**src/rtl/fmul_seq.sv**
```systemverilog
// Multi-cycle IEEE-754 single-precision multiplier: one shift-add step per clock,
// truncating, zero/inf conventions matching the downstream float adder.
module fmul_seq #(
  parameter bit EARLY_OUT = 1'b1
) (
  input  logic        clk,
  input  logic        rst_n,
  input  logic        start,
  input  logic [31:0] a,
  input  logic [31:0] b,
  output logic        busy,
  output logic        done,
  output logic [31:0] result
);

  localparam logic [1:0] S_IDLE    = 2'd0;
  localparam logic [1:0] S_MUL     = 2'd1;
  localparam logic [1:0] S_NORM    = 2'd2;
  localparam logic [1:0] S_SPECIAL = 2'd3;

  logic [1:0]        state;
  logic [4:0]        cnt;
  logic              sign;
  logic              op_zero;
  logic              op_inf;
  logic signed [9:0] exp_sum;
  logic [23:0]       mcand;
  logic [47:0]       prod;

  logic              in_zero;
  logic              in_inf;
  logic [24:0]       partial;
  logic signed [9:0] exp_n;
  logic [22:0]       frac_n;
  logic [31:0]       inf_word;
  logic [31:0]       norm_word;

  assign busy    = (state != S_IDLE);
  assign in_zero = (a[30:23] == 8'h00) || (b[30:23] == 8'h00);
  assign in_inf  = (a[30:23] == 8'hFF) || (b[30:23] == 8'hFF);

  // prod holds {partial high half, remaining multiplier bits}; shifting right
  // each step retires one multiplier bit and leaves the exact product after 24.
  always_comb begin
    partial  = {1'b0, prod[47:24]} + (prod[0] ? {1'b0, mcand} : 25'd0);
    inf_word = {sign, 8'hFF, 23'h0};
    if (prod[47]) begin
      exp_n  = exp_sum + 10'sd1;
      frac_n = prod[46:24];
    end else begin
      exp_n  = exp_sum;
      frac_n = prod[45:23];
    end
    if (op_zero)
      norm_word = '0;
    else if (op_inf)
      norm_word = inf_word;
    else if (exp_n >= 10'sd255)
      norm_word = inf_word;
    else if (exp_n <= 10'sd0)
      norm_word = '0;
    else
      norm_word = {sign, exp_n[7:0], frac_n};
  end

  always_ff @(posedge clk or negedge rst_n) begin
    if (!rst_n) begin
      state   <= S_IDLE;
      cnt     <= '0;
      sign    <= 1'b0;
      op_zero <= 1'b0;
      op_inf  <= 1'b0;
      exp_sum <= '0;
      mcand   <= '0;
      prod    <= '0;
      done    <= 1'b0;
      result  <= '0;
    end else begin
      done <= 1'b0;
      case (state)
        S_IDLE: begin
          if (start) begin
            sign    <= a[31] ^ b[31];
            exp_sum <= $signed({2'b00, a[30:23]} + {2'b00, b[30:23]} - 10'd127);
            mcand   <= {1'b1, a[22:0]};
            prod    <= {24'd0, 1'b1, b[22:0]};
            op_zero <= in_zero;
            op_inf  <= in_inf;
            cnt     <= '0;
            state   <= (EARLY_OUT && (in_zero || in_inf)) ? S_SPECIAL : S_MUL;
          end
        end
        S_MUL: begin
          prod <= {partial, prod[23:1]};
          if (cnt == 5'd23) begin
            cnt   <= '0;
            state <= S_NORM;
          end else begin
            cnt <= cnt + 5'd1;
          end
        end
        S_NORM: begin
          result <= norm_word;
          done   <= 1'b1;
          state  <= S_IDLE;
        end
        S_SPECIAL: begin
          result <= op_zero ? 32'h0 : inf_word;
          done   <= 1'b1;
          state  <= S_IDLE;
        end
        default: state <= S_IDLE;
      endcase
    end
  end

endmodule

```
**config.mk**
```make
export PLATFORM = ihp-sg13g2
export DESIGN_NAME = fmul_seq
export DESIGN_NICKNAME = d
export VERILOG_FILES = /design/src/rtl/fmul_seq.sv
export SDC_FILE = /design/constraint.sdc
export NUM_CORES = 1
export LEC_CHECK = 0
export BUFFER_PORTS_ARGS = -buffer_cell sg13g2_buf_1
export CORE_ASPECT_RATIO = 0.7
export CORE_MARGIN = 25
export CORE_UTILIZATION = 40
export DETAILED_ROUTE_END_ITERATION = 8
export PLACE_DENSITY_LB_ADDON = 0.1
export SLEW_MARGIN = 30
export SYNTH_ARGS = -nofsm -noshare
export SYNTH_HDL_FRONTEND = slang
export SYNTH_SLANG_ARGS = --single-unit
export TNS_END_PERCENT = 10
```
**constraint.sdc**
```tcl
create_clock -name clk -period 4.93 [get_ports clk]
set_clock_uncertainty 0.1 [all_clocks]
set_input_delay 0 -clock clk [delete_from_list [all_inputs] [get_ports clk]]
set_output_delay 0 -clock clk [all_outputs]
set_load 0.05 [all_outputs]
```
# Yosys cells after proc, flatten, opt, wreduce, memory -nomap -nowiden
# Cells that the tools add are included.
# word_totals
register_bits	125
word_cells	58
inputBits	67
output_inout_bits	34
# classes
bitwise_logic	1
n_eq_ne	8
reduce_logical	13
magnitude_cmp	2
mux	19
add_sub_neg	5
# op_table
cell	count
$mux W32	5
$pmux W48 S2	1
$pmux W32 S2	1
$mux W48	1
$add A24 B24 Y25	1
$mux W24	1
$mux W23	1
$eq A8 B8 Y1 const B	2
$logic_not A8 Y1	2
$add A10 B2 Y10 const B	1
$ge A10 B9 Y1 const B	1
$le A10 B1 Y1 const B	1
$mux W10	1
$mux W5	2
$pmux W5 S2	1
$sub A9 B7 Y10 const B	1
$add A8 B8 Y9	1
$mux W2	3
$pmux W2 S3	1
$reduce_and A2 Y1	3
$reduce_bool A2 Y1	3
$add A5 B1 Y5 const B	1
$eq A5 B5 Y1 const B	1
$eq A2 B2 Y1 const B	2
other kinds (7)	10

# Longest topological paths before layout
# Gate-level depths: netlist of the first run.
# depth
ltp_word	8
ltp_mapped	14
mapped_depth_nobuf	12

# Worst setup path before layout of the first run
# Ideal clock, no wire load.
# synth_timing
path_kind	register to register
startpoint	reg prod[25]
endpoint	reg prod[41]
setup_slack_ns	2.994
n_path_buf	1
path_stages_with_launch	14
period_less_slack_ns	1.936
t_arrival_ns	1.709
setup_ns	0.127
required_time_ns	4.703
path_cell_list	dfrbpq_1 buf_16 a221oi_1 or3_1 nand3_1 nand4_1 a21oi_2 nand4_1 a221oi_1 o21ai_1 a21oi_2 a21oi_1 xnor2_1 o21ai_1
# synth_between
elab_chain_cells	2
# synth_lines
element	line	rtl
start: declaration	28	logic [47:0] prod;
start signal: assignment	86	prod <= {24'd0, 1'b1, b[22:0]};
start signal: assignment	94	prod <= {partial, prod[23:1]};
$add A24 B24 Y25	45	partial = {1'b0, prod[47:24]} + (prod[0] ? {1'b0, mcand} : 25'd0);
$pmux W48 S2	80	case (state)
# No other way between the ends.
# A chain may end at the register's enable or synchronous reset.

# Worst setup path after layout of the first run
# layout_timing
startpoint	reg prod[0]
endpoint	reg prod[46]
# layout_between
elab_chain_cells	3
# layout_lines
element	line
$mux W24	45
$add A24 B24 Y25	45
$pmux W48 S2	80
# No other way between the ends.

==> results of run 1 <==
[registers in the layout, summed over array words and instances, names as in the netlist]
signal	flops
cnt	5
done	1
exp_sum	10
mcand	24
op_inf	1
op_zero	1
prod	48
result	32
sign	1
state	2
[report_power, final]
part / total [uW] / internal, uW / switching, uW
combinational: 1970 / 796 / 1180
clock: 1350 / 962 / 385
sequential: 2290 / 2000 / 285
total: 5610 / 3760 / 1850
[cell usage after synthesis, drive strengths merged, types with 22 or more instances]
cell type  instances  area, um2
and2              33        299
nand2            123        896
a21oi             90        849
nor2              37        269
o21ai            118       1070
nand3             27        245
xnor2             53        769
xor2              22        319
nor2b             25        227
dfrbpq           125       6120
inv               52        283
a22oi             38        412
buf               95       1090
mux2              28        508
[per-layer routing]
metal | up-vias | global-route usage (%) | share of wire [%]
Metal2 | 3210 | 15.7 | 50
Metal4 | 0 | 0 | 1.1
Metal5 | - | 0 | 0
Metal3 | 67 | 12.4 | 49
Metal1 | 3785 | - | -
[per-stage QoR]
| stage | instances | total power (uW) | utilization, % |
|---|---|---|---|
| after global placement | 1047 | 4220 | 41.9 |
| after detailed placement | 1047 | 4220 | 41.9 |
| after CTS | 1185 | 5640 | 50.2 |
| after floorplan | 953 | 3900 | - |
| final | 1185 | 5610 | 50.2 |
| after global routing | 1185 | 5970 | 50.2 |
[critical path, cell delays in order (launching register included)]
cell and delay (ns):
dfrbpq_1 0.22, buf_1 0.17, buf_1 0.17, buf_1 0.17, buf_1 0.17, buf_1 0.18, nand2_1 0.12, xnor2_1 0.19
a21oi_1 0.07, a22oi_1 0.14, nor2b_1 0.09, a221oi_1 0.22, nand3b_1 0.12, and4_1 0.20, a22oi_1 0.10, nor3_2 0.14
xnor2_1 0.12, o21ai_1 0.06
[cell families (layout without fill, tap and decap cells)]
| group | count (synthesis) | in the layout | synth area share (%) |
|---|---|---|---|
| flops | 125 | 125 | 42.6 |
| simple gates | 308 | 308 | 18.3 |
| mux | 28 | 28 | 3.53 |
| compound gates | 270 | 270 | 18.4 |
| buf+inv | 147 | 379 | 9.57 |
| xor+xnor | 75 | 75 | 7.57 |
[layout make-up]
type                            instances  area (um2)
Fill cell                            2056       17400
Multi-Input combinational cell        681        6890
Sequential cell                       125        6120
Timing Repair Buffer                  275        2780
Clock buffer                           49        1500
Inverter                               52         283
Clock inverter                          3        16.3
[path summary, 6_finish.rpt]
check                          from  endpoint  slack, ns  depth (start not counted)
setup / recovery            prod[0]  prod[46]       2.04                         17
hold / removal                 a[2]  mcand[2]       0.08                          3
setup reg to reg            prod[0]  prod[46]       2.04                         17
hold reg to reg            prod[17]  prod[17]       0.18                          2
max in group asynchronous     rst_n  prod[36]       3.36                          7
min in group asynchronous     rst_n  prod[14]       0.21                          2
[repair_timing]
item                                    4_1_cts  5_1_grt
hold buffers                                 86        0
endpoints found under the setup margin        0        0
setup buffers                                 0        0
endpoints found under the hold margin        68        0
==> flow_metrics.py, run 1 <==
metrics = {
    "synthesis": {
        "ys_seq_area_share_pct": 42.6,
        "netlist_instances": 953,
        "synth.distinct_cells": 33,
        "synth_area_per_cell_um2": 15.1,
        "synth_area_um2": 14400,
        "synth_ff_type": "dfrbpq_1",
        "synth_nets": 1020,
        "synth-seq-cells": 125,
        "yosys_warnings": 1,
    },
    "clocking": {
        "clk_path_buf_depth": 3,
        "cts_tree": "built",
        "h-tree-depth": 5,
        "clkSlewWorstSetupHoldPaths_ns": 0.02,
        "clk_latency_ns": 0.37,
        "cts_resized": 0,
        "cts_root_buf": "buf_8",
        "cts_buffers": 49,
        "cts_sinks": 125,
    },
    "worst_setup_path": {
        "start_kind": "flip-flop",
        "crit_path_end_kind": "flip-flop",
        "worstPathArrival_ns": 3.02,
        "required_ns": 5.07,
        "worst-path-max-fanout": 7,
        "crit_type": "reg -> reg",
    },
    "timing": {
        "min_period_ns": 2.89,
        "drv_fanout": 1,
        "setup_ws_ns": 2.04,
        "slew_violations": 0,
        "fin_tns_setup_ns": 0,
        "fmax_mhz": 347,
        "hold_violations": 0,
        "finalSetupViolations": 0,
        "min_period_over_period_pct": 58.5,
        "rsz0062_at_grt": "no",
        "worstMarginPinSlew_ns": 0.411,
        "maxSlewHeadroom_pct": 83.6,
        "whs_ns": 0.0792,
    },
    "layout": {
        "layout-drive-gt1-share_pct": 5.06,
        "fin_nets": 1251,
        "design_area_um2": 17600,
        "antenna_cells": 0,
        "syn_to_final_growth_pct": 22.3,
        "layout_common_cells": "buf_1, dfrbpq_1, nand2_1",
        "layout_commonest_cell": "buf_1",
    },
    "detailed_routing": {
        "wl_metal4_um": 325,
        "metal3_length_um": 14800,
        "drtPass1Iterations": 4,
        "wl_per_cell_um": 25.5,
        "routed-via-count": 7062,
        "ant_nets": 0,
        "finalWirelength_um": 30200,
        "drt_iter0_drc": 280,
        "viasPerCell": 5.96,
        "drcViolationCount": 0,
        "drt-metal2-wl_um": 15100,
    },
    "placed_design": {
        "io_buffers": 100,
        "gp_congestion": 0.503,
        "dp_slack_ns": 2.11,
        "post-dp-hpwl_um": 22500,
        "dpl_cell_area_um2": 14700,
    },
    "floorplanning": {
        "tap_cells": 0,
        "die_area_um2": 57700,
        "core_um2": 35000,
        "die_h_um": 209,
        "initial_core_util_pct": 41.1,
        "rows": 41,
        "die_w_um": 277,
        "io_pins": 101,
    },
    "hold_path": {
        "hold_path.class": "in -> reg",
    },
    "global_route": {
        "antenna_found_initial": 0,
        "grt-ovfl-total": 0,
        "grt_pass1_vias": 7584,
        "grtUsageTotal_pct": 6.96,
        "grt_pass1_wl_um": 47800,
        "grt_max_degree": 17,
    },
    "power": {
        "cellLeakagePower_uw": 1.21,
        "powerDensity_nw_per_um2": 319,
        "ir_drop_uv": 7270,
    },
    "status": {
        "status": "finished with violations",
        "violations": "max-fanout violations",
    },
    "job": {
        "maxCapViolCount": 0,
    },
}
(Power assumes the default switching activity.)
==> run 2: changes to the inputs <==
==> constraint.sdc (replaced) <==
create_clock -name clk -period 2.3 [get_ports clk]
set_clock_uncertainty 0.1 [all_clocks]
set_input_delay 0 -clock clk [delete_from_list [all_inputs] [get_ports clk]]
set_output_delay 0 -clock clk [all_outputs]
set_load 0.05 [all_outputs]
==> flow_metrics.py, run 2 (same netlist as run 1, synthesis figures left out) <==
metrics = {
    "global_route": {
        "grt_max_degree": 17,
        "grt_pass1_vias": 7791,
        "grt-ovfl-total": 0,
        "grtUsageTotal_pct": 7.09,
        "antenna_found_initial": 0,
        "grt_pass1_wl_um": 48400,
    },
    "layout": {
        "syn_to_final_growth_pct": 24.1,
        "fill_cells": 2059,
        "largest_register_ff_count": 48,
        "antenna_cells": 0,
        "final_cells": 1209,
        "top_regs": "prod x48, result x32, mcand x24",
        "layout-drive-gt1-share_pct": 6.70,
        "fin_nets": 1275,
        "layout_common_cells": "buf_1, dfrbpq_1, nand2_1",
        "layout_commonest_cell": "buf_1",
        "largest-register": "prod",
    },
    "worst_setup_path": {
        "cp_slowest_cell": "dlygate4sd3_1",
        "critPathTopFamily": "compound AO/OA/AOI/OAI gates",
        "start_kind": "input pin",
        "worstPathArrival_ns": 2.33,
        "crit_type": "in -> reg",
        "required_ns": 2.44,
        "crit_top_cell": "o21ai_1",
        "crit_path_end_kind": "flip-flop",
        "critPathBufInv": 2,
        "cp_slowest_stage_delay_ns": 0.43,
        "worst-path-max-fanout": 5,
        "path_cells": "dlygate4sd3_1, o21ai_1, a21oi_2, o21ai_1, nand3_1, a21o_2, o21ai_1, nand3_1, a21oi_2, nand2_1, a21o_1, mux2_1, dlygate4sd3_1, o21ai_1",
        "r2r_slack_ns": 0.11,
    },
    "detailed_routing": {
        "viasPerCell": 5.91,
        "drtPass1Iterations": 6,
        "drt_iter0_drc": 247,
        "ant_nets": 0,
        "wl_per_cell_um": 25.7,
        "drcViolationCount": 0,
        "finalWirelength_um": 31000,
        "routed-via-count": 7151,
    },
    "timing": {
        "min_period_ns": 2.19,
        "hold_violations": 0,
        "min_period_over_period_pct": 95.2,
        "finalSetupViolations": 0,
        "rsz0062_at_grt": "yes",
        "fmax_mhz": 457,
        "slew_violations": 0,
        "drv_fanout": 1,
        "worstMarginPinSlew_ns": 0.405,
        "maxSlewHeadroom_pct": 83.9,
    },
    "clocking": {
        "clk_latency_ns": 0.37,
        "clk_path_buf_depth": 3,
        "cts_buffers": 49,
        "h-tree-depth": 5,
        "cts_sinks": 125,
        "cts_tree": "built",
        "clkSlewWorstSetupHoldPaths_ns": 0.02,
        "cts_root_buf": "buf_8",
    },
    "status": {
        "violations": "max-fanout violations",
        "status": "finished with violations",
    },
    "placed_design": {
        "post-dp-hpwl_um": 23300,
        "gp_congestion": 0.503,
        "io_buffers": 100,
        "dpl.cell_count": 1070,
    },
    "power": {
        "ir_drop_uv": 8870,
        "cellLeakagePower_uw": 1.19,
        "finalPower_uw": 12200,
        "powerDensity_nw_per_um2": 685,
    },
    "floorplanning": {
        "core_um2": 35000,
        "die_w_um": 277,
        "die_h_um": 209,
        "die_area_um2": 57700,
        "initial_core_util_pct": 41.1,
        "tap_cells": 0,
        "rows": 41,
        "io_pins": 101,
    },
    "hold_path": {
        "hold_path.class": "in -> reg",
    },
    "job": {
        "maxCapViolCount": 0,
    },
}
## run 2: cell count changes in the layout (fill, tap and decap cells not counted), sizes merged
| cell | previous run | this run |
|---|---|---|
| buf | 238 | 265 |
| dlygate4sd2 | 0 | 1 |
| dlygate4sd3 | 86 | 82 |
## run 2: report_power, final
group,switching (uW),internal [uW]
registers,606,4300
clock network,827,2060
logic,2600,1840
## run 2: area by class of cell
type                            count  area [um2]  share of cell area, %
Inverter                           52         283                   1.58
Clock inverter                      3        16.3                 0.0914
Sequential cell                   125        6130                   34.3
Multi-Input combinational cell    681        6910                   38.7
Timing Repair Buffer              299        3010                   16.9
Clock buffer                       49        1500                   8.42
## run 2: worst paths after layout
path | from | endpoint | cells after the start
setup / recovery | b[24] | exp_sum[8] | 14
hold reg to reg | prod[8] | prod[8] | 2
min in group asynchronous | rst_n | prod[10] | 2
max in group asynchronous | rst_n | result[15] | 5
hold / removal | a[13] | mcand[13] | 3
setup reg to reg | prod[0] | prod[46] | 13
## run 2: through the flow
stage	TNS, ns	instance area (um2)	setup WS [ns]	hold WS [ns]	utilization, %
2_1_floorplan	0	14400	0.364	-0.00299	-
3_3_place_gp	0	14900	0.188	0.0907	42.5
3_5_place_dp	0	14900	0.0977	0.0908	42.5
4_1_cts	0	17800	0.0504	0.0518	50.7
5_1_grt	-0.0636	17900	-0.0555	0.0594	51.0
6_report	0	17900	0.111	0.0806	51.0
## run 2: worst reg2reg max path, delay by kind of cell, from the launching register on
family | cells | stage delay [ns]
AO/OA/AOI/OAI | 6 | 0.83
XOR/XNOR | 1 | 0.12
buffers and inverters | 2 | 0.18
flip-flops | 1 | 0.20
AND/OR/NAND/NOR | 4 | 0.63
## run 2: repair_timing
item	CTS	global route
gates resized for setup	0	17
setup endpoints to repair	0	10
hold buffers	83	0
hold endpoints to repair	64	0
setup buffers	0	6
## run 2: per-layer routing
metal	wire, um	GRT usage, %	share of wire, %	vias up
Metal3	15200	12.8	49	81
Metal4	567	0.122	1.8	0
Metal1	-	-	-	3838
Metal2	15200	15.7	49	3232
Metal5	0	0	0	-
==> run 3: changes to the inputs <==
--- a/config.mk
+++ b/config.mk
@@ -9,8 +9,9 @@
 export CORE_ASPECT_RATIO = 0.7
 export CORE_MARGIN = 25
 export CORE_UTILIZATION = 40
+export CTS_BUF_LIST = sg13g2_buf_8
 export DETAILED_ROUTE_END_ITERATION = 8
-export PLACE_DENSITY_LB_ADDON = 0.1
+export PLACE_DENSITY = 0.65
 export SLEW_MARGIN = 30
 export SYNTH_ARGS = -nofsm -noshare
 export SYNTH_HDL_FRONTEND = slang
==> flow_metrics.py, run 3 (same netlist as run 1, synthesis figures left out) <==
metrics = {
    "layout": {
        "antenna_cells": 0,
        "fill_cells": 2037,
        "layout_common_cells": "buf_1, nand2_1, dfrbpq_1",
        "design_area_um2": 17400,
        "multi_input_comb_area_um2": 6910,
        "syn_to_final_growth_pct": 21.3,
        "final_cells": 1207,
        "largest-register": "prod",
        "largest_register_ff_count": 48,
        "top_regs": "prod x48, result x32, mcand x24",
        "seqCellArea_um2": 6130,
        "layout-drive-gt1-share_pct": 6.79,
        "layout_commonest_cell": "buf_1",
        "fin_nets": 1273,
    },
    "placed_design": {
        "dpl_cell_area_um2": 14800,
        "post-dp-hpwl_um": 22900,
        "dpl.cell_count": 1063,
        "dp_slack_ns": 0.134,
        "gp_congestion": 0.509,
        "io_buffers": 100,
    },
    "power": {
        "finalPower_uw": 11600,
        "ir_drop_uv": 17500,
        "cellLeakagePower_uw": 1.21,
        "powerDensity_nw_per_um2": 667,
    },
    "clocking": {
        "clk_path_buf_depth": 3,
        "cts_sinks": 125,
        "cts_tree": "built",
        "clk_latency_ns": 0.30,
        "h-tree-depth": 5,
        "cts_root_buf": "buf_8",
        "clkSlewWorstSetupHoldPaths_ns": 0.02,
        "cts_buffers": 49,
    },
    "timing": {
        "whs_ns": 0.0406,
        "worstMarginPinSlew_ns": 0.334,
        "maxSlewHeadroom_pct": 86.7,
        "finalSetupViolations": 0,
        "rsz0062_at_grt": "yes",
        "min_period_over_period_pct": 95.3,
        "setup_ws_ns": 0.108,
        "slew_violations": 0,
        "drv_fanout": 1,
        "hold_violations": 0,
        "fmax_mhz": 456,
        "min_period_ns": 2.19,
    },
    "worst_setup_path": {
        "crit_type": "in -> reg",
        "r2r-start": "prod[0]",
        "worstPathArrival_ns": 2.28,
        "worstRegToRegCells": 13,
        "required_ns": 2.39,
        "r2r_slack_ns": 0.15,
        "worst-path-max-fanout": 4,
        "crit_end": "exp_sum[8]",
        "r2r_end": "prod[46]",
        "crit_path_end_kind": "flip-flop",
        "start_kind": "input pin",
        "startpoint": "a[24]",
    },
    "detailed_routing": {
        "viasPerCell": 6.05,
        "drt-metal2-wl_um": 15000,
        "metal3_length_um": 14900,
        "wl_metal4_um": 819,
        "routed-via-count": 7306,
        "drtPass1Iterations": 4,
        "wl_per_cell_um": 25.5,
        "finalWirelength_um": 30800,
        "ant_nets": 0,
        "drcViolationCount": 0,
        "drt_iter0_drc": 276,
    },
    "floorplanning": {
        "rows": 41,
        "io_pins": 101,
        "core_um2": 35000,
        "tap_cells": 0,
        "die_w_um": 277,
        "initial_core_util_pct": 41.1,
        "die_h_um": 209,
        "die_area_um2": 57700,
    },
    "job": {
        "maxCapViolCount": 0,
    },
    "global_route": {
        "grtUsageTotal_pct": 7.00,
        "grt_pass1_wl_um": 47800,
        "grt_pass1_vias": 7488,
        "grt_max_degree": 17,
        "grt-ovfl-total": 0,
        "antenna_found_initial": 0,
    },
    "hold_path": {
        "hold_depth": 5,
        "hold_path.class": "in -> reg",
    },
    "status": {
        "violations": "max-fanout violations",
        "status": "finished with violations",
    },
}
==> run 3: cell count changes in the layout (fill, tap and decap cells not counted), sizes merged <==
cell	change
dlygate4sd3	-6
buf	+3
dlygate4sd2	+1
==> run 3: worst min path at each step <==
| stage | startpoint | to |
|---|---|---|
| 2_1_floorplan | rst_n | cnt[0] |
| 3_3_place_gp | a[3] | mcand[3] |
| 3_5_place_dp | a[6] | mcand[6] |
| 4_1_cts | a[28] | state[1] |
| 5_1_grt | b[25] | exp_sum[3] |
| 6_report | b[25] | exp_sum[3] |
==> run 3: repair_timing <==
| item | CTS | global route |
|---|---|---|
| setup endpoints to repair | 0 | 9 |
| resized for setup | 0 | 15 |
| endpoints found under the hold margin | 62 | 0 |
| hold buffers | 78 | 0 |
| setup buffers | 0 | 16 |
==> run 3: area by class of cell <==
| type | instances | area share (%) |
|---|---|---|
| Timing Repair Buffer | 297 | 16.9 |
| Sequential cell | 125 | 35.1 |
| Inverter | 52 | 1.62 |
| Clock inverter | 3 | 0.0936 |
| Clock buffer | 49 | 6.62 |
| Multi-Input combinational cell | 681 | 39.6 |
==> run 3: report_power, final <==
group | internal [uW] | switching [uW]
Sequential | 4300 | 593
Clock | 1560 | 738
Combinational | 1830 | 2630
==> run 3: critical path, stage by stage <==
cell and delay, ns:
dlygate4sd3_1 0.36, buf_1 0.11, inv_1 0.06, a21oi_2 0.09
o21ai_1 0.19, nand3_1 0.10, a21o_1 0.16, o21ai_1 0.15
nand3_1 0.12, a21oi_2 0.11, nand2_1 0.07, a21o_1 0.16
mux2_1 0.15, o21ai_1 0.08, dlygate4sd3_1 0.38
==> run 3: per-layer routing <==
metal / GRT usage (%) / vias to the layer above / part of all wire, %
Metal1: - / 3838 / -
Metal2: 15.7 / 3327 / 49
Metal3: 12.6 / 137 / 48
Metal4: 0 / 4 / 2.7
Metal5: 0 / - / 0.016
==> run 3: through the flow <==
step | utilization [%] | setup TNS [ns]
2_1_floorplan | - | 0
3_3_place_gp | 42.4 | 0
3_5_place_dp | 42.4 | 0
4_1_cts | 49.4 | 0
5_1_grt | 49.8 | -0.0301
6_report | 49.8 | 0
